**src/rtl/flood_engine_if.sv**
```systemverilog
// rtl/flood_engine_if.sv - selection handshake, board RAM bus and status signals of the flood engine
interface flood_engine_if;
  logic       COLOR_SEL_SIG;
  logic [2:0] COLOR_SELECTED;
  logic [4:0] final_SIZE;
  logic [3:0] MEM_RDATA;
  logic [9:0] MEM_ADDR;
  logic       MEM_WE;
  logic [3:0] MEM_WDATA;
  logic       CURRENTLY_CHANGING_COLOR;
  logic       FLOOD_DONE;
  logic       WON;
  logic [9:0] FLOODED_COUNT;

  modport master (
    input  COLOR_SEL_SIG, COLOR_SELECTED, final_SIZE, MEM_RDATA,
    output MEM_ADDR, MEM_WE, MEM_WDATA, CURRENTLY_CHANGING_COLOR,
           FLOOD_DONE, WON, FLOODED_COUNT
  );

  modport slave (
    output COLOR_SEL_SIG, COLOR_SELECTED, final_SIZE, MEM_RDATA,
    input  MEM_ADDR, MEM_WE, MEM_WDATA, CURRENTLY_CHANGING_COLOR,
           FLOOD_DONE, WON, FLOODED_COUNT
  );
endinterface

```
**src/rtl/flood_engine.sv**
```systemverilog
// rtl/flood_engine.sv - one Flood-It move: recolour the flooded region, then grow it by raster sweeps
module flood_engine #(
  parameter int MAX_SIZE = 26
) (
  input logic            MASTER_CLOCK,
  input logic            RESET,
  flood_engine_if.master bus
);

  typedef enum logic [3:0] {
    IDLE, RC_RD, RC_CHK, RC_WR, GR_RD, GR_CHK, NB_RD, NB_CHK, GR_WR, FINISH
  } state_e;

  localparam logic [4:0] MAX_N = 5'(MAX_SIZE);

  state_e     state_q, state_d;
  logic       sel_q;
  logic [2:0] new_q, new_d;
  logic [4:0] n_q, n_d;
  logic [4:0] row_q, row_d;
  logic [4:0] col_q, col_d;
  logic [9:0] count_q, count_d;
  logic       changed_q, changed_d;
  logic [1:0] nb_q, nb_d;
  logic [9:0] cnt_out_q, cnt_out_d;
  logic       won_q, won_d;

  logic       we;
  logic [9:0] addr;
  logic       adv_rc, adv_gr, chg_next;
  logic [9:0] cnt_next;

  // Neighbour order is up, left, down, right; returns {found, index} of the first usable one >= from.
  function automatic logic [2:0] first_nb(input logic [3:0] ok, input logic [2:0] from);
    logic [2:0] res;
    res = 3'b000;
    for (int i = 3; i >= 0; i--) begin
      if (ok[i] && (3'(i) >= from)) res = {1'b1, 2'(i)};
    end
    return res;
  endfunction

  logic [4:0] last_idx;
  logic       last_col, last_cell;
  logic [3:0] nb_ok;
  logic [2:0] nb_first, nb_next;
  logic [9:0] n_sq;

  assign last_idx  = n_q - 5'd1;
  assign last_col  = (col_q == last_idx);
  assign last_cell = last_col && (row_q == last_idx);
  assign nb_ok     = {col_q != last_idx, row_q != last_idx, col_q != 5'd0, row_q != 5'd0};
  assign nb_first  = first_nb(nb_ok, 3'd0);
  assign nb_next   = first_nb(nb_ok, {1'b0, nb_q} + 3'd1);
  assign n_sq      = {5'd0, n_q} * {5'd0, n_q};

  // sel_q resets high so a request already asserted when reset releases is not taken as an edge.
  always_ff @(posedge MASTER_CLOCK or posedge RESET) begin
    if (RESET) begin
      state_q   <= IDLE;
      sel_q     <= 1'b1;
      new_q     <= '0;
      n_q       <= '0;
      row_q     <= '0;
      col_q     <= '0;
      count_q   <= '0;
      changed_q <= 1'b0;
      nb_q      <= '0;
      cnt_out_q <= '0;
      won_q     <= 1'b0;
    end else begin
      state_q   <= state_d;
      sel_q     <= bus.COLOR_SEL_SIG;
      new_q     <= new_d;
      n_q       <= n_d;
      row_q     <= row_d;
      col_q     <= col_d;
      count_q   <= count_d;
      changed_q <= changed_d;
      nb_q      <= nb_d;
      cnt_out_q <= cnt_out_d;
      won_q     <= won_d;
    end
  end

  always_comb begin
    state_d   = state_q;
    new_d     = new_q;
    n_d       = n_q;
    row_d     = row_q;
    col_d     = col_q;
    count_d   = count_q;
    changed_d = changed_q;
    nb_d      = nb_q;
    cnt_out_d = cnt_out_q;
    won_d     = won_q;
    we        = 1'b0;
    adv_rc    = 1'b0;
    adv_gr    = 1'b0;
    cnt_next  = count_q;
    chg_next  = changed_q;

    case (state_q)
      IDLE: begin
        if (bus.COLOR_SEL_SIG && !sel_q) begin
          new_d = bus.COLOR_SELECTED;
          n_d   = bus.final_SIZE;
          row_d = '0;
          col_d = '0;
          if (bus.final_SIZE < 5'd2 || bus.final_SIZE > MAX_N) state_d = FINISH;
          else                                                 state_d = RC_RD;
        end
      end
      RC_RD:  state_d = RC_CHK;
      RC_CHK: begin
        if (bus.MEM_RDATA[3]) state_d = RC_WR;
        else                  adv_rc  = 1'b1;
      end
      RC_WR: begin
        we     = 1'b1;
        adv_rc = 1'b1;
      end
      GR_RD:  state_d = GR_CHK;
      GR_CHK: begin
        if (bus.MEM_RDATA[3]) begin
          cnt_next = count_q + 10'd1;
          adv_gr   = 1'b1;
        end else if (bus.MEM_RDATA[2:0] == new_q && nb_first[2]) begin
          nb_d    = nb_first[1:0];
          state_d = NB_RD;
        end else begin
          adv_gr = 1'b1;
        end
      end
      NB_RD:  state_d = NB_CHK;
      NB_CHK: begin
        if (bus.MEM_RDATA[3]) begin
          state_d = GR_WR;
        end else if (nb_next[2]) begin
          nb_d    = nb_next[1:0];
          state_d = NB_RD;
        end else begin
          adv_gr = 1'b1;
        end
      end
      GR_WR: begin
        we       = 1'b1;
        cnt_next = count_q + 10'd1;
        chg_next = 1'b1;
        adv_gr   = 1'b1;
      end
      FINISH:  state_d = IDLE;
      default: state_d = IDLE;
    endcase

    // Raster advance; the last cell either rolls into the next sweep or closes the move.
    if (adv_rc || adv_gr) begin
      if (!last_cell) begin
        col_d     = last_col ? 5'd0 : col_q + 5'd1;
        row_d     = last_col ? row_q + 5'd1 : row_q;
        count_d   = cnt_next;
        changed_d = chg_next;
        state_d   = adv_rc ? RC_RD : GR_RD;
      end else begin
        row_d     = '0;
        col_d     = '0;
        count_d   = '0;
        changed_d = 1'b0;
        if (adv_rc || chg_next) begin
          state_d = GR_RD;
        end else begin
          state_d   = FINISH;
          cnt_out_d = cnt_next;
          won_d     = (cnt_next == n_sq);
        end
      end
    end
  end

  always_comb begin
    addr = {row_q, col_q};
    if (state_q == NB_RD || state_q == NB_CHK) begin
      case (nb_q)
        2'd0:    addr = {row_q - 5'd1, col_q};
        2'd1:    addr = {row_q, col_q - 5'd1};
        2'd2:    addr = {row_q + 5'd1, col_q};
        default: addr = {row_q, col_q + 5'd1};
      endcase
    end else if (state_q == IDLE || state_q == FINISH) begin
      addr = '0;
    end
  end

  assign bus.MEM_ADDR                 = addr;
  assign bus.MEM_WE                   = we;
  assign bus.MEM_WDATA                = we ? {1'b1, new_q} : 4'd0;
  assign bus.CURRENTLY_CHANGING_COLOR = (state_q != IDLE) && (state_q != FINISH);
  assign bus.FLOOD_DONE               = (state_q == FINISH);
  assign bus.WON                      = won_q;
  assign bus.FLOODED_COUNT            = cnt_out_q;

endmodule

```
**src/flat_wrapper.sv**
```systemverilog
// flat-port wrapper written by rule: the top's interface ports become plain ports
module flood_engine_flat 
#(
  parameter int MAX_SIZE = 26
)
  (MASTER_CLOCK, RESET, bus_COLOR_SEL_SIG, bus_COLOR_SELECTED, bus_final_SIZE, bus_MEM_RDATA, bus_MEM_ADDR, bus_MEM_WE, bus_MEM_WDATA, bus_CURRENTLY_CHANGING_COLOR, bus_FLOOD_DONE, bus_WON, bus_FLOODED_COUNT);
  flood_engine_if bus_i ();
  input logic MASTER_CLOCK;
  input logic RESET;
  input wire logic [$bits(bus_i.COLOR_SEL_SIG)-1:0] bus_COLOR_SEL_SIG;
  input wire logic [$bits(bus_i.COLOR_SELECTED)-1:0] bus_COLOR_SELECTED;
  input wire logic [$bits(bus_i.final_SIZE)-1:0] bus_final_SIZE;
  input wire logic [$bits(bus_i.MEM_RDATA)-1:0] bus_MEM_RDATA;
  output wire logic [$bits(bus_i.MEM_ADDR)-1:0] bus_MEM_ADDR;
  output wire logic [$bits(bus_i.MEM_WE)-1:0] bus_MEM_WE;
  output wire logic [$bits(bus_i.MEM_WDATA)-1:0] bus_MEM_WDATA;
  output wire logic [$bits(bus_i.CURRENTLY_CHANGING_COLOR)-1:0] bus_CURRENTLY_CHANGING_COLOR;
  output wire logic [$bits(bus_i.FLOOD_DONE)-1:0] bus_FLOOD_DONE;
  output wire logic [$bits(bus_i.WON)-1:0] bus_WON;
  output wire logic [$bits(bus_i.FLOODED_COUNT)-1:0] bus_FLOODED_COUNT;
  assign bus_i.COLOR_SEL_SIG = bus_COLOR_SEL_SIG;
  assign bus_i.COLOR_SELECTED = bus_COLOR_SELECTED;
  assign bus_i.final_SIZE = bus_final_SIZE;
  assign bus_i.MEM_RDATA = bus_MEM_RDATA;
  assign bus_MEM_ADDR = bus_i.MEM_ADDR;
  assign bus_MEM_WE = bus_i.MEM_WE;
  assign bus_MEM_WDATA = bus_i.MEM_WDATA;
  assign bus_CURRENTLY_CHANGING_COLOR = bus_i.CURRENTLY_CHANGING_COLOR;
  assign bus_FLOOD_DONE = bus_i.FLOOD_DONE;
  assign bus_WON = bus_i.WON;
  assign bus_FLOODED_COUNT = bus_i.FLOODED_COUNT;
  flood_engine #(.MAX_SIZE(MAX_SIZE)) u_core (.MASTER_CLOCK(MASTER_CLOCK), .RESET(RESET), .bus(bus_i));
endmodule
```
**config.mk**
```make
export PLATFORM = ihp-sg13g2
export DESIGN_NAME = flood_engine_flat
export DESIGN_NICKNAME = d
export VERILOG_FILES = /design/src/rtl/flood_engine_if.sv /design/src/rtl/flood_engine.sv /design/src/flat_wrapper.sv
export SDC_FILE = /design/constraint.sdc
export NUM_CORES = 1
export LEC_CHECK = 0
export BUFFER_PORTS_ARGS = -buffer_cell sg13g2_buf_2
export CAP_MARGIN = 25
export CORE_UTILIZATION = 65
export DETAILED_ROUTE_END_ITERATION = 6
export GPL_ROUTABILITY_DRIVEN = 0
export HOLD_SLACK_MARGIN = 0.08
export MAX_ROUTING_LAYER = Metal4
export PLACE_DENSITY = 0.95
export REMOVE_ABC_BUFFERS = 1
export SLEW_MARGIN = 25
export SYNTH_ARGS = -nofsm -noshare
export SYNTH_HDL_FRONTEND = slang
export SYNTH_SLANG_ARGS = --single-unit
```
**constraint.sdc**
```tcl
create_clock -name MASTER_CLOCK -period 2.6 [get_ports MASTER_CLOCK]
set_input_delay 0.39 -clock MASTER_CLOCK [delete_from_list [all_inputs] [get_ports MASTER_CLOCK]]
set_output_delay 0.39 -clock MASTER_CLOCK [all_outputs]
set_load 0.02 [all_outputs]
```
**ihp-sg13g2_excerpts/config.mk**
```make
# Excerpt of ihp-sg13g2/config.mk
# The design's config.mk overrides what is set with ?=.
export DONT_USE_CELLS += \
sg13g2_lgcp_1 \
sg13g2_sighold \
sg13g2_slgcp_1 \
sg13g2_dfrbp_2
export CORE_MARGIN ?= 17.5
export PLACE_DENSITY ?= 0.65
export MIN_ROUTING_LAYER    ?= Metal2
export MAX_ROUTING_LAYER    ?= Metal5
```
**ihp-sg13g2_excerpts/tech.lef**
```lef
# Excerpt of ihp-sg13g2/lef/sg13g2_tech.lef
LAYER Metal2
  TYPE ROUTING ;
  DIRECTION VERTICAL ;
  PITCH 0.48 ;
  WIDTH 0.20 ;
END Metal2
LAYER Metal3
  TYPE ROUTING ;
  DIRECTION HORIZONTAL ;
  PITCH 0.42 ;
  WIDTH 0.20 ;
END Metal3
LAYER Metal4
  TYPE ROUTING ;
  DIRECTION VERTICAL ;
  PITCH 0.48 ;
  WIDTH 0.20 ;
END Metal4
LAYER Metal5
  TYPE ROUTING ;
  DIRECTION HORIZONTAL ;
  PITCH 0.42 ;
  WIDTH 0.20 ;
END Metal5
# Excerpt of ihp-sg13g2/lef/sg13g2_stdcell.lef
SITE CoreSite
  CLASS CORE ;
  SIZE 0.48 BY 3.78 ;
END CoreSite
```
**ihp-sg13g2_excerpts/setRC.tcl**
```tcl
# Excerpt of ihp-sg13g2/setRC.tcl
# Resistance in kohm and capacitance in pF, per um of wire. Final timing uses extracted values instead.
set_layer_rc -layer Metal2 -resistance 2.53519E-03 -capacitance 1.69121E-04
set_layer_rc -layer Metal3 -resistance 1.54329E-03 -capacitance 1.82832E-04
set_layer_rc -layer Metal4 -resistance 6.31424E-04 -capacitance 1.66454E-04
set_layer_rc -layer Metal5 -resistance 6.84051E-04 -capacitance 8.57431E-05
set_wire_rc -signal -resistance 2.07259E-03 -capacitance 1.73072E-04
set_wire_rc -clock -resistance 2.48603E-03 -capacitance 1.44812E-04
```
**ihp-sg13g2_excerpts/cells.lib**
```liberty
/* Parts of the Liberty data used for synthesis and timing (excerpt, values as in the source).
   Cells: for some kinds of gate, the type with the most instances after synthesis of the first run.
   Some cells of the worst setup path after layout of the first run are included. Delay tables are
   given for some arcs of that path, cut to the rows and columns near its slews and loads. Where
   several tables fit an arc's edges, the slowest sets its delay; tables that set no delay on this
   path are left out. Further tables are examples, with their first few index points only.
   Everything else is left out. */
/* ihp-sg13g2/lib/sg13g2_stdcell_typ_1p20V_25C.lib */
library (sg13g2_stdcell_typ_1p20V_25C) {
  delay_model : table_lookup;
  capacitive_load_unit (1,pf);
  leakage_power_unit : "1pW";
  time_unit : "1ns";
  voltage_unit : "1V";
  nom_temperature : 25;
  nom_voltage : 1.2;
  operating_conditions (sg13g2_stdcell_typ_1p20V_25C) {
    process : 1;
    temperature : 25;
    voltage : 1.2;
  }
  lu_table_template (TIMING_DELAY_7x7ds1) {
    variable_1 : input_net_transition;
    variable_2 : total_output_net_capacitance;
  }
  power_lut_template (passive_POWER_7x1ds1) {
    variable_1 : input_transition_time;
  }
  cell (sg13g2_a221oi_1) {
    area : 14.5152;
    pin (Y) {
      direction : "output";
      function : "!((A1*A2)+(B1*B2)+C1)";
      timing () {
        related_pin : "B1";
        timing_sense : negative_unate;
        timing_type : combinational;
        when : "(A1 * !A2 * B2 * !C1)";
        cell_rise (TIMING_DELAY_7x7ds1) {
          index_1 ("0.0966, 0.174, 0.3294");
          index_2 ("0.001, 0.0234");
          values ( \
            "0.122105, 0.32595", \
            "0.141586, 0.351917", \
            "0.169938, 0.40228" \
          );
        }
      }
    }
    pin (A1) {
      direction : "input";
      capacitance : 0.00296655;
    }
    pin (A2) {
      direction : "input";
      capacitance : 0.00300247;
    }
    pin (B1) {
      direction : "input";
      capacitance : 0.00292453;
    }
    pin (B2) {
      direction : "input";
      capacitance : 0.00302059;
    }
    pin (C1) {
      direction : "input";
      capacitance : 0.0028559;
    }
  }
  cell (sg13g2_buf_1) {
    area : 7.2576;
    cell_leakage_power : 110.317;
    pin (X) {
      direction : "output";
      function : "A";
    }
    pin (A) {
      direction : "input";
      capacitance : 0.00226339;
    }
  }
  cell (sg13g2_dfrbpq_1) {
    area : 48.9888;
    cell_leakage_power : 510.516;
    pin (Q) {
      direction : "output";
      function : "IQ";
    }
    pin (CLK) {
      direction : "input";
      capacitance : 0.00276968;
      internal_power () {
        rise_power (passive_POWER_7x1ds1) {
          index_1 ("0.0186, 0.0966");
          values ( \
            "0.0110468, 0.0106605" \
          );
        }
      }
    }
    pin (D) {
      direction : "input";
      capacitance : 0.00141962;
    }
    pin (RESET_B) {
      direction : "input";
      capacitance : 0.00508666;
    }
    ff (IQ,IQN) {
      clear : "RESET_B'";
      clocked_on : "CLK";
      next_state : "D";
    }
  }
  cell (sg13g2_mux2_1) {
    area : 18.144;
    pin (X) {
      direction : "output";
      function : "(!S*A0)+(S*A1)";
      timing () {
        related_pin : "S";
        timing_sense : negative_unate;
        timing_type : combinational;
        when : "(A0 * !A1)";
        cell_fall (TIMING_DELAY_7x7ds1) {
          index_1 ("0.174, 0.3294");
          index_2 ("0.001, 0.0234, 0.039");
          values ( \
            "0.193266, 0.259153, 0.295551", \
            "0.223782, 0.289763, 0.326061" \
          );
        }
      }
    }
    pin (A0) {
      direction : "input";
      capacitance : 0.00278055;
    }
    pin (A1) {
      direction : "input";
      capacitance : 0.00288461;
    }
    pin (S) {
      direction : "input";
      capacitance : 0.00505031;
    }
  }
  cell (sg13g2_nand4_1) {
    area : 10.8864;
    pin (Y) {
      direction : "output";
      function : "!(A*B*C*D)";
      timing () {
        related_pin : "D";
        timing_sense : negative_unate;
        timing_type : combinational;
        cell_fall (TIMING_DELAY_7x7ds1) {
          index_1 ("0.0186, 0.0966, 0.174");
          index_2 ("0.001, 0.0234");
          values ( \
            "0.0829563, 0.26089", \
            "0.108794, 0.289985", \
            "0.1265, 0.313436" \
          );
        }
      }
    }
    pin (A) {
      direction : "input";
      capacitance : 0.00287103;
    }
    pin (B) {
      direction : "input";
      capacitance : 0.00301034;
    }
    pin (C) {
      direction : "input";
      capacitance : 0.00302907;
    }
    pin (D) {
      direction : "input";
      capacitance : 0.00299934;
    }
  }
  cell (sg13g2_nor2_1) {
    area : 7.2576;
    cell_leakage_power : 82.9235;
    pin (Y) {
      direction : "output";
      function : "!(A+B)";
    }
    pin (A) {
      direction : "input";
      capacitance : 0.00304068;
    }
    pin (B) {
      direction : "input";
      capacitance : 0.00291906;
    }
  }
  cell (sg13g2_nor4_1) {
    area : 10.8864;
    pin (Y) {
      direction : "output";
      function : "!(A+B+C+D)";
      timing () {
        related_pin : "C";
        timing_sense : negative_unate;
        timing_type : combinational;
        cell_fall (TIMING_DELAY_7x7ds1) {
          index_1 ("0.0186, 0.0966, 0.174");
          index_2 ("0.001, 0.0234, 0.039");
          values ( \
            "0.0292068, 0.0805655, 0.115359", \
            "0.0591846, 0.127837, 0.164971", \
            "0.0762581, 0.164032, 0.206986" \
          );
        }
      }
    }
    pin (A) {
      direction : "input";
      capacitance : 0.00298675;
    }
    pin (B) {
      direction : "input";
      capacitance : 0.003003;
    }
    pin (C) {
      direction : "input";
      capacitance : 0.00297233;
    }
    pin (D) {
      direction : "input";
      capacitance : 0.00283259;
    }
  }
  cell (sg13g2_o21ai_1) {
    area : 9.072;
    cell_leakage_power : 126.64;
    pin (Y) {
      direction : "output";
      function : "!((A1+A2)*B1)";
    }
    pin (A1) {
      direction : "input";
      capacitance : 0.00337155;
    }
    pin (A2) {
      direction : "input";
      capacitance : 0.0033406;
    }
    pin (B1) {
      direction : "input";
      capacitance : 0.00320963;
    }
  }
  cell (sg13g2_or4_1) {
    area : 14.5152;
    pin (X) {
      direction : "output";
      function : "(A+B+C+D)";
      timing () {
        related_pin : "D";
        timing_sense : positive_unate;
        timing_type : combinational;
        cell_fall (TIMING_DELAY_7x7ds1) {
          index_1 ("0.174, 0.3294");
          index_2 ("0.001, 0.0234, 0.039, 0.0648");
          values ( \
            "0.190548, 0.278023, 0.319844, 0.382225", \
            "0.228767, 0.317814, 0.359922, 0.422907" \
          );
        }
      }
    }
    pin (A) {
      direction : "input";
      capacitance : 0.00258785;
    }
    pin (B) {
      direction : "input";
      capacitance : 0.00249715;
    }
    pin (C) {
      direction : "input";
      capacitance : 0.00246439;
    }
    pin (D) {
      direction : "input";
      capacitance : 0.00238229;
    }
  }
}
```
# Cells and area after synthesis of the first run, for the excerpt's cell types
[synth_cell_usage]
columns = ["cell_type", "count", "area_um2"]
rows = [
  ["o21ai_1", 58, 526.2],
  ["dfrbpq_1", 47, 2302.5],
  ["nor2_1", 34, 246.8],
  ["buf_1", 28, 203.2],
  ["mux2_1", 19, 344.7],
  ["nor4_1", 11, 119.8],
  ["nand4_1", 6, 65.3],
  ["a221oi_1", 5, 72.6],
  ["or4_1", 5, 72.6],
  ["other types (25)", 301, 3058.4],
  ["all cells", 514, 7011.9],
]

# Worst setup path after layout of the first run, arc by arc
# Extracted parasitics: loads include the wires, and delays are computed at the effective capacitance, not at the whole load.
[layout_path_start]
kind = "register to register"
launch_clock_arrival_ns = 0.2287
[layout_path_arcs]
columns = ["cell_type", "pins", "edge_in_out", "input_wire_delay_ns", "input_transition_ns", "load_pF", "cell_delay_ns", "out_arrival_ns"]
rows = [
  ["dfrbpq_1", "CLK -> Q", "rise -> rise", 0.0000, 0.0450, 0.0298, 0.2518, 0.4806],
  ["buf_1", "A -> X", "rise -> rise", 0.0004, 0.1263, 0.0336, 0.1858, 0.6668],
  ["nor4_1", "C -> Y", "rise -> fall", 0.0002, 0.1429, 0.0084, 0.0959, 0.7629],
  ["o21ai_1", "B1 -> Y", "fall -> rise", 0.0001, 0.0642, 0.0049, 0.0555, 0.8185],
  ["nand4_1", "D -> Y", "rise -> fall", 0.0000, 0.0836, 0.0201, 0.2582, 1.0767],
  ["or4_1", "D -> X", "fall -> fall", 0.0004, 0.2476, 0.0315, 0.3185, 1.3956],
  ["a221oi_1", "B1 -> Y", "fall -> rise", 0.0004, 0.1298, 0.0230, 0.3337, 1.7297],
  ["nor2_2", "A -> Y", "rise -> fall", 0.0003, 0.3421, 0.0109, 0.1184, 1.8484],
  ["nor2_2", "A -> Y", "fall -> rise", 0.0001, 0.0809, 0.0265, 0.1396, 1.9881],
  ["buf_1", "A -> X", "rise -> rise", 0.0002, 0.1280, 0.0571, 0.2511, 2.2394],
  ["mux2_1", "S -> X", "rise -> fall", 0.0018, 0.2371, 0.0053, 0.2184, 2.4596],
]
[layout_path_end]
t_arrival_ns = 2.4596
t_required_ns = 2.7127
path_slack_ns = 0.2531

==> impl_metrics.toml, run 1 <==
[clocking]
root_buffer = "buf_4"
clkTransAtPathRegs_ps = 50
cts_tree = "done"
clk_latency_ps = 230
cts_sinks = 47
hold_buffers = 0
cts_resized = 0
numCtsBuffers = 9
htree_levels = 3
clockBufferDepth = 2
postCtsSetupBuffers = 0

[sta]
whs_ps = 275
finalHoldViolations = 0
drv_fanout = 0
clock_skew_ps = 8.12
max_freq_mhz = 426
finalCritPeriodShare_pct = 90.3
timing.slew.headroom_pct = 82.6
finalSetupTns_ps = 0
slew_violations = 0
finalCriticalPeriod_ps = 2350
grt_setup_unrepaired = "false"
worst_slew_pin_slew_ps = 436
setup-violations-final = 0

[synthesis]
synth.most_common_cell = "o21ai_1"
seq_area_frac_synth_pct = 32.8
yosysTopAreaCell = "dfrbpq_1"
synth_common_cells = "o21ai_1, dfrbpq_1, nor2_1"
synth_top_area_share_pct = 32.8
ys_ff_latch = 47
syn_avg_cell_area_um2 = 13.6
synthesis.area_um2 = 7010
ys.flop_type = "dfrbpq_1"
ys_types = 34
yosysWarnings = 1
synth_area_leaders = "dfrbpq_1, o21ai_1, mux2_1"
syn-instance-count = 514

[outcome]
status = "finished, final reports clean"

[detailed_routing]
drtAntennaViolNets = 0
vias_per_cell = 7.11
routed_wl_um = 14200
wl_per_cell_um = 25.1
drtPass1Iterations = 5
drc = 0
drt-initial-drc-count = 421
routed-via-count = 4012

[power]
ir_worst_vdd_mv = 5.35
power.total_mw = 3.72
power.density_nw_per_um2 = 504
p_leak_nw = 237

[run]
maxCapViolCount = 0

[global_route]
grtUsageTotal_pct = 14.1
overflow = 0
grt_pass1_wl_um = 23100
grt_pass1_vias = 3740
grt_max_degree = 9
grt_antenna_before_repair = 0

[floorplan]
die-area_um2 = 19300
initial_core_util_pct = 66.6
die_h_um = 139
die_x_um = 139
taps = 0
core_area_um2 = 10500
io_pins = 43
core.rowCount = 27

[layout]
num-nets-final = 580
layout-drive-gt1-share_pct = 10.6
synthToLayoutAreaGrowth_pct = 5.33
n_antenna_cell = 0

[min_path]
hold_path.class = "in2reg"

[critical_path]
critPathCaptureType = "flip-flop"
arrival_ps = 2460
crit_fanout = 8
crit_type = "reg2reg"
critPathLaunchType = "flip-flop"
required_ps = 2710

[placement]
port_buffers = 42
dp_hpwl_um = 11100
[registers in the layout, summed over array words and instances, names as in the netlist, 2 cells and up]
name,flops
u_core.row_q,5
u_core.nb_q,2
u_core.bus.FLOODED_COUNT,10
u_core.count_q,10
u_core.new_q,3
u_core.state_q,4
u_core.col_q,5
u_core.n_q,5
[path summary, 6_finish.rpt]
| kind | from | to | slack, ps | cells after the start |
|---|---|---|---|---|
| setup reg to reg | u_core.n_q[2]$_DFFE_PP0P_ | u_core.bus.FLOODED_COUNT[9]$_DFFE_PP0P_ | 250 | 10 |
| hold / removal | bus_COLOR_SEL_SIG | u_core.sel_q$_DFF_PP1_ | 270 | 2 |
| max in group asynchronous | RESET | u_core.new_q[2]$_DFFE_PP0P_ | 1580 | 4 |
| setup / recovery | u_core.n_q[2]$_DFFE_PP0P_ | u_core.bus.FLOODED_COUNT[9]$_DFFE_PP0P_ | 250 | 10 |
| min in group asynchronous | RESET | u_core.bus.FLOODED_COUNT[1]$_DFFE_PP0P_ | 540 | 2 |
| hold reg to reg | u_core.changed_q$_DFFE_PP0P_ | u_core.changed_q$_DFFE_PP0P_ | 320 | 2 |
[routing by layer]
| metal | part of all wire [%] | vias up | track usage, % | wire, um |
|---|---|---|---|---|
| Metal3 | 42 | 273 | 14.2 | 5900 |
| Metal2 | 49 | 1826 | 27.8 | 6940 |
| Metal5 | 0 | - | - | 0 |
| Metal1 | - | 1913 | - | - |
| Metal4 | 9.4 | 0 | 0.194 | 1330 |
[power breakdown]
part           internal (mW)  switching, mW  total (mW)
sequential              1.24          0.131        1.37
combinational          0.798           1.26        2.06
clock                  0.129          0.161       0.289
total                   2.17           1.55        3.72
[per-stage QoR]
stage | instances | utilization, % | instance area [um2] | setup slack, ps
after detailed placement | 554 | 68.8 | 7250 | 314
after global placement | 554 | 68.8 | 7250 | 471
final | 564 | 70.1 | 7390 | 253
after global routing | 564 | 70.1 | 7390 | 21.8
after floorplan | 460 | - | 6490 | 382
after CTS | 564 | 70.1 | 7390 | 284
[cells by family (layout without fill, tap and decap cells)]
kind of cell / count (synthesis) / after routing / synth area share [%]
AO/OA/AOI/OAI: 128 / 128 / 18.5
XOR/XNOR: 28 / 28 / 5.80
buffers and inverters: 77 / 127 / 9.24
flip-flops: 47 / 47 / 32.8
multiplexers: 19 / 19 / 4.92
AND/OR/NAND/NOR: 215 / 215 / 28.7
[area by class of cell]
cell class / count / area, um2
Clock buffer: 9 / 131
Clock inverter: 1 / 5.44
Fill cell: 497 / 3150
Timing Repair Buffer: 94 / 758
Sequential cell: 47 / 2300
Multi-Input combinational cell: 390 / 4060
Inverter: 23 / 127
[worst max-delay path: stages (launching register included)]
cell and delay, ps:
dfrbpq_1 250, buf_1 190, nor4_1 100, o21ai_1 60, nand4_1 260, or4_1 320, a221oi_1 330, nor2_2 120
nor2_2 140, buf_1 250, mux2_1 220
[placed cells by master (no fill, tap or decap), drive strengths merged, types with 19 or more instances in the layout]
cell	n
nand3	23
nor2b	24
nor2	37
a21o	21
inv	24
nor3	24
dfrbpq	47
nand2	25
o21ai	58
mux2	19
a21oi	25
buf	103
a22oi	19
Power figures use the tool's default switching activity.
==> inputs of run 2 (changes only) <==
CTS_CLUSTER_DIAMETER = 100   (was not set)
MAX_ROUTING_LAYER = not set   (was Metal4)
==> run 2 against run 1 <==
- global-route usage is 4.0 points lower
- setup slack about the same
- sequential share of layout area stayed put
- clock power hardly changed
- clock skew is essentially flat
- via count shrank 0.45%
- non-clock buffer count unchanged
- cell count unchanged
- highest routed layer is now Metal5
- wire length up 0.57%
- die area did not move
- combinational power about the same
- maximum frequency barely moved
==> impl_metrics.toml, run 2 (synthesized netlist as in run 1, its figures left out) <==
[sta]
setup_slack_ps = 253
finalSetupTns_ps = 0
finalCritPeriodShare_pct = 90.3
timing.slew.headroom_pct = 83.0
max_freq_mhz = 426
finalCriticalPeriod_ps = 2350
clock_skew_ps = 7.88
grt_setup_unrepaired = "false"
setup-violations-final = 0
finalHoldViolations = 0
drv_fanout = 0
worst_slew_pin_slew_ps = 427
slew_violations = 0

[clocking]
cts_resized = 0
clk_latency_ps = 230
root_buffer = "buf_4"
cts_sinks = 47
clockBufferDepth = 2
hold_buffers = 0
clkTransAtPathRegs_ps = 50
numCtsBuffers = 9
postCtsSetupBuffers = 0
htree_levels = 3
cts_tree = "done"

[placement]
dp_hpwl_um = 11100
port_buffers = 42
place_ws_ps = 314
dpl_cell_area_um2 = 7250

[global_route]
grt_antenna_before_repair = 0
overflow = 0
grt_pass1_vias = 3731
grtUsageTotal_pct = 10.1
grt_pass1_wl_um = 23100
grt_max_degree = 9

[critical_path]
arrival_ps = 2460
critPathCaptureType = "flip-flop"
r2r_cells = 10
crit_chain = "buf_1, nor4_1, o21ai_1, nand4_1, or4_1, a221oi_1, nor2_2, nor2_2, buf_1, mux2_1"
cp_slowest_cell = "a221oi_1"
crit_family = "simple AND/OR/NAND/NOR gates"
required_ps = 2710
cp_num_cells = 10
cp.buffers_inverters = 2
crit_type = "reg2reg"
crit_fanout = 8
crit_path_max_incr_delay_ps = 330
critPathLaunchType = "flip-flop"

[layout]
nFillCells = 497
layout_commonest_cell = "o21ai_1"
num-nets-final = 580
design_area_um2 = 7390
n_antenna_cell = 0
synthToLayoutAreaGrowth_pct = 5.33
multi_input_area_um2 = 4060
regArea_um2 = 2300
layout-drive-gt1-share_pct = 10.6
layout_common_cells = "o21ai_1, buf_1, dfrbpq_1"

[detailed_routing]
drtPass1Iterations = 5
wl_per_cell_um = 25.3
routed_wl_um = 14300
vias_per_cell = 7.08
drc = 0
routed-via-count = 3994
drtAntennaViolNets = 0
drt-initial-drc-count = 423

[floorplan]
die-area_um2 = 19300
die_x_um = 139
die_h_um = 139
initial_core_util_pct = 66.6
core_area_um2 = 10500
core.rowCount = 27
io_pins = 43
taps = 0

[power]
power.density_nw_per_um2 = 504
p_leak_nw = 237
ir_worst_vdd_mv = 5.39

[outcome]
status = "finished, final reports clean"

[min_path]
whs_path_depth = 2
hold_path.class = "in2reg"

[run]
maxCapViolCount = 0
## run 2: cell counts in the layout (fill, tap and decap cells not counted)
Identical to the previous run, type by type.
## run 2: layer usage
layer	share of wire (%)	vias to the layer above	routed length, um	global-route usage, %
Metal5	0.16	-	23	0
Metal4	7.7	5	1090	0.194
Metal3	41	239	5900	14.3
Metal2	51	1837	7240	27.7
Metal1	-	1913	-	-
## run 2: stage by stage
| step | cells | power [mW] | hold slack, ps | util (%) |
|---|---|---|---|---|
| 2_1_floorplan | 460 | 2.77 | 282 | - |
| 3_3_place_gp | 554 | 3.27 | 298 | 68.8 |
| 3_5_place_dp | 554 | 3.38 | 310 | 68.8 |
| 4_1_cts | 564 | 3.68 | 268 | 70.1 |
| 5_1_grt | 564 | 3.95 | 254 | 70.1 |
| 6_report | 564 | 3.72 | 279 | 70.1 |
## run 2: report_power, final
group / switching (mW) / internal [mW]
Combinational: 1.27 / 0.798
Sequential: 0.131 / 1.24
Clock: 0.157 / 0.128
## run 2: area by class of cell
type,count,area share (%)
Sequential cell,47,31.2
Clock inverter,1,0.0737
Multi-Input combinational cell,390,55.0
Inverter,23,1.72
Timing Repair Buffer,94,10.3
Clock buffer,9,1.77
## run 2: worst paths after layout
kind                                              start                                       to  slack, ps
setup / recovery              u_core.n_q[2]$_DFFE_PP0P_  u_core.bus.FLOODED_COUNT[9]$_DFFE_PP0P_        250
max in group asynchronous                         RESET              u_core.new_q[2]$_DFFE_PP0P_       1590
min in group asynchronous                         RESET  u_core.bus.FLOODED_COUNT[1]$_DFFE_PP0P_        530
hold reg to reg            u_core.changed_q$_DFFE_PP0P_             u_core.changed_q$_DFFE_PP0P_        320
setup reg to reg              u_core.n_q[2]$_DFFE_PP0P_  u_core.bus.FLOODED_COUNT[9]$_DFFE_PP0P_        250
hold / removal                        bus_COLOR_SEL_SIG                   u_core.sel_q$_DFF_PP1_        280
==> inputs of run 3 (changes only) <==
CORE_UTILIZATION = 61   (was 65)
PLACE_DENSITY = 0.91   (was 0.95)
clock period = 2.2 ns   (was 2.6 ns; I/O delays follow)
==> run 3 against run 2 <==
- die area increased by 4.9%
- sequential cell count unchanged
- first-iteration DRC count rose by 5.7%
- critical path depth is 3 higher
- register-to-register slack got worse by 150 ps
- via count shrank 1.6%
- wire length up 1.4%
- setup slack got worse by 150 ps
- utilization fell by 1.5 points
- critical endpoint is now u_core.count_q[7]$_DFFE_PP0P_
- largest cell class unchanged
- largest power group unchanged
==> impl_metrics.toml, run 3 (synthesized netlist as in run 1, its figures left out) <==
[outcome]
status = "finished, final reports clean"

[clocking]
htree_levels = 3
clkTransAtPathRegs_ps = 50
cts_sinks = 47
clk_latency_ps = 230
cts_resized = 0
cts_tree = "done"
numCtsBuffers = 9
clockBufferDepth = 2
root_buffer = "buf_4"

[detailed_routing]
vias_per_cell = 6.87
routed-via-count = 3931
drt-initial-drc-count = 447
wl_per_cell_um = 25.3
drtAntennaViolNets = 0
drtPass1Iterations = 4
routed_wl_um = 14400
drc = 0

[global_route]
grt_pass1_wl_um = 22700
overflow = 0
grtUsageTotal_pct = 9.65
grt_max_degree = 9
grt_pass1_vias = 3713
grt_antenna_before_repair = 0

[min_path]
hold_path.class = "in2reg"

[floorplan]
io_pins = 43
taps = 0
die-area_um2 = 20200
initial_core_util_pct = 64.5
die_h_um = 142
core.rowCount = 27
core_area_um2 = 10900
die_x_um = 142

[power]
p_sw_mw = 1.86
intPower_mw = 2.61
p_comb_share_pct = 55.2
p_leak_nw = 250
seq_power_share_pct = 37.3
power.density_nw_per_um2 = 599
p_sw_share_pct = 41.7
ir_worst_vdd_mv = 5.20
pwr-share-clk_pct = 7.5

[critical_path]
r2r_slack_ps = 110
arrival_ps = 2190
crit_path_max_incr_delay_ps = 270
r2r_cells = 13
cp_slowest_cell = "or4_1"
r2r_start = "u_core.n_q[1]$_DFFE_PP0P_"
critPathCaptureType = "flip-flop"
required_ps = 2300
crit_fanout = 8
cp-startpoint = "u_core.n_q[1]$_DFFE_PP0P_"
crit_type = "reg2reg"
timing.rr.end = "u_core.count_q[7]$_DFFE_PP0P_"
critPathCapture = "u_core.count_q[7]$_DFFE_PP0P_"
critPathLaunchType = "flip-flop"
crit_chain = "buf_2, nor4_1, o21ai_1, nand4_1, buf_2, buf_1, nor4_1, or4_1, nor2_2, buf_1, buf_1, o21ai_1, o21ai_1"

[placement]
place_ws_ps = 29.0
port_buffers = 42
dp_hpwl_um = 11300
dpl_cell_area_um2 = 7280

[sta]
clock_skew_ps = 7.49
worst_slew_pin_slew_ps = 435
slew_violations = 0
drv_fanout = 0
max_freq_mhz = 478
finalCriticalPeriod_ps = 2090
setup_slack_ps = 107
setup-violations-final = 0
finalCritPeriodShare_pct = 95.1
finalHoldViolations = 0
timing.slew.headroom_pct = 82.7
finalSetupTns_ps = 0

[layout]
n_antenna_cell = 0
design_area_um2 = 7460
num-nets-final = 588
layout_commonest_cell = "o21ai_1"
synthToLayoutAreaGrowth_pct = 6.44
layout-drive-gt1-share_pct = 11.9
layout_common_cells = "o21ai_1, buf_1, buf_2"

[run]
maxCapViolCount = 0
==> run 3: power groups by stage <==
stage | logic (mW) | registers [mW] | clock network (mW)
5_1_grt | 2.69 | 1.70 | 0.373
3_5_place_dp | 2.33 | 1.68 | 0
3_3_place_gp | 2.23 | 1.66 | 0
6_report | 2.47 | 1.67 | 0.337
4_1_cts | 2.36 | 1.66 | 0.342
2_1_floorplan | 1.52 | 1.76 | 0
==> run 3: per-layer routing <==
| metal | global-route usage (%) | vias to the layer above | routed length [um] |
|---|---|---|---|
| Metal1 | - | 1933 | - |
| Metal2 | 24.5 | 1773 | 7100 |
| Metal3 | 14.7 | 223 | 6180 |
| Metal4 | 0.483 | 2 | 1160 |
| Metal5 | 0 | - | 6 |
==> run 3: final cells by class <==
cell class / count / area, um2
multi-input cells: 390 / 4060
fillers: 541 / 3410
flip-flops and latches: 47 / 2300
repair buffers: 102 / 836
clock buffers: 9 / 131
inverters: 23 / 127
clock inverters: 1 / 5.44
==> run 3: worst max-delay path, delay by kind of cell (launching register included) <==
kind	cells	cell delay, ps
buffers and inverters	5	710
AO/OA/AOI/OAI	3	260
AND/OR/NAND/NOR	5	760
flip-flops	1	240
==> run 3: how the worst min path moves through the flow <==
stage	slack, ps	depth (start not counted)	to	start
after floorplan	280	2	u_core.changed_q$_DFFE_PP0P_	u_core.changed_q$_DFFE_PP0P_
after global placement	310	1	u_core.bus.FLOODED_COUNT[6]$_DFFE_PP0P_	u_core.bus.FLOODED_COUNT[6]$_DFFE_PP0P_
after detailed placement	300	2	u_core.changed_q$_DFFE_PP0P_	u_core.changed_q$_DFFE_PP0P_
after CTS	220	2	u_core.sel_q$_DFF_PP1_	bus_COLOR_SEL_SIG
after global routing	200	2	u_core.sel_q$_DFF_PP1_	bus_COLOR_SEL_SIG
final	230	2	u_core.sel_q$_DFF_PP1_	bus_COLOR_SEL_SIG
==> run 3: per-stage QoR <==
step                power (mW)  hold slack, ps  utilization [%]  instances
floorplan                 3.28             282                -        460
global placement          3.89             308             66.9        556
detailed placement        4.01             304             66.9        556
CTS                       4.36             218             68.2        566
global route              4.75             203             68.6        572
finish                    4.47             227             68.6        572
==> run 3: timing repair <==
action | CTS | global route
setup endpoints to repair | 0 | 28
setup buffers | 0 | 6
hold buffers | 0 | 0
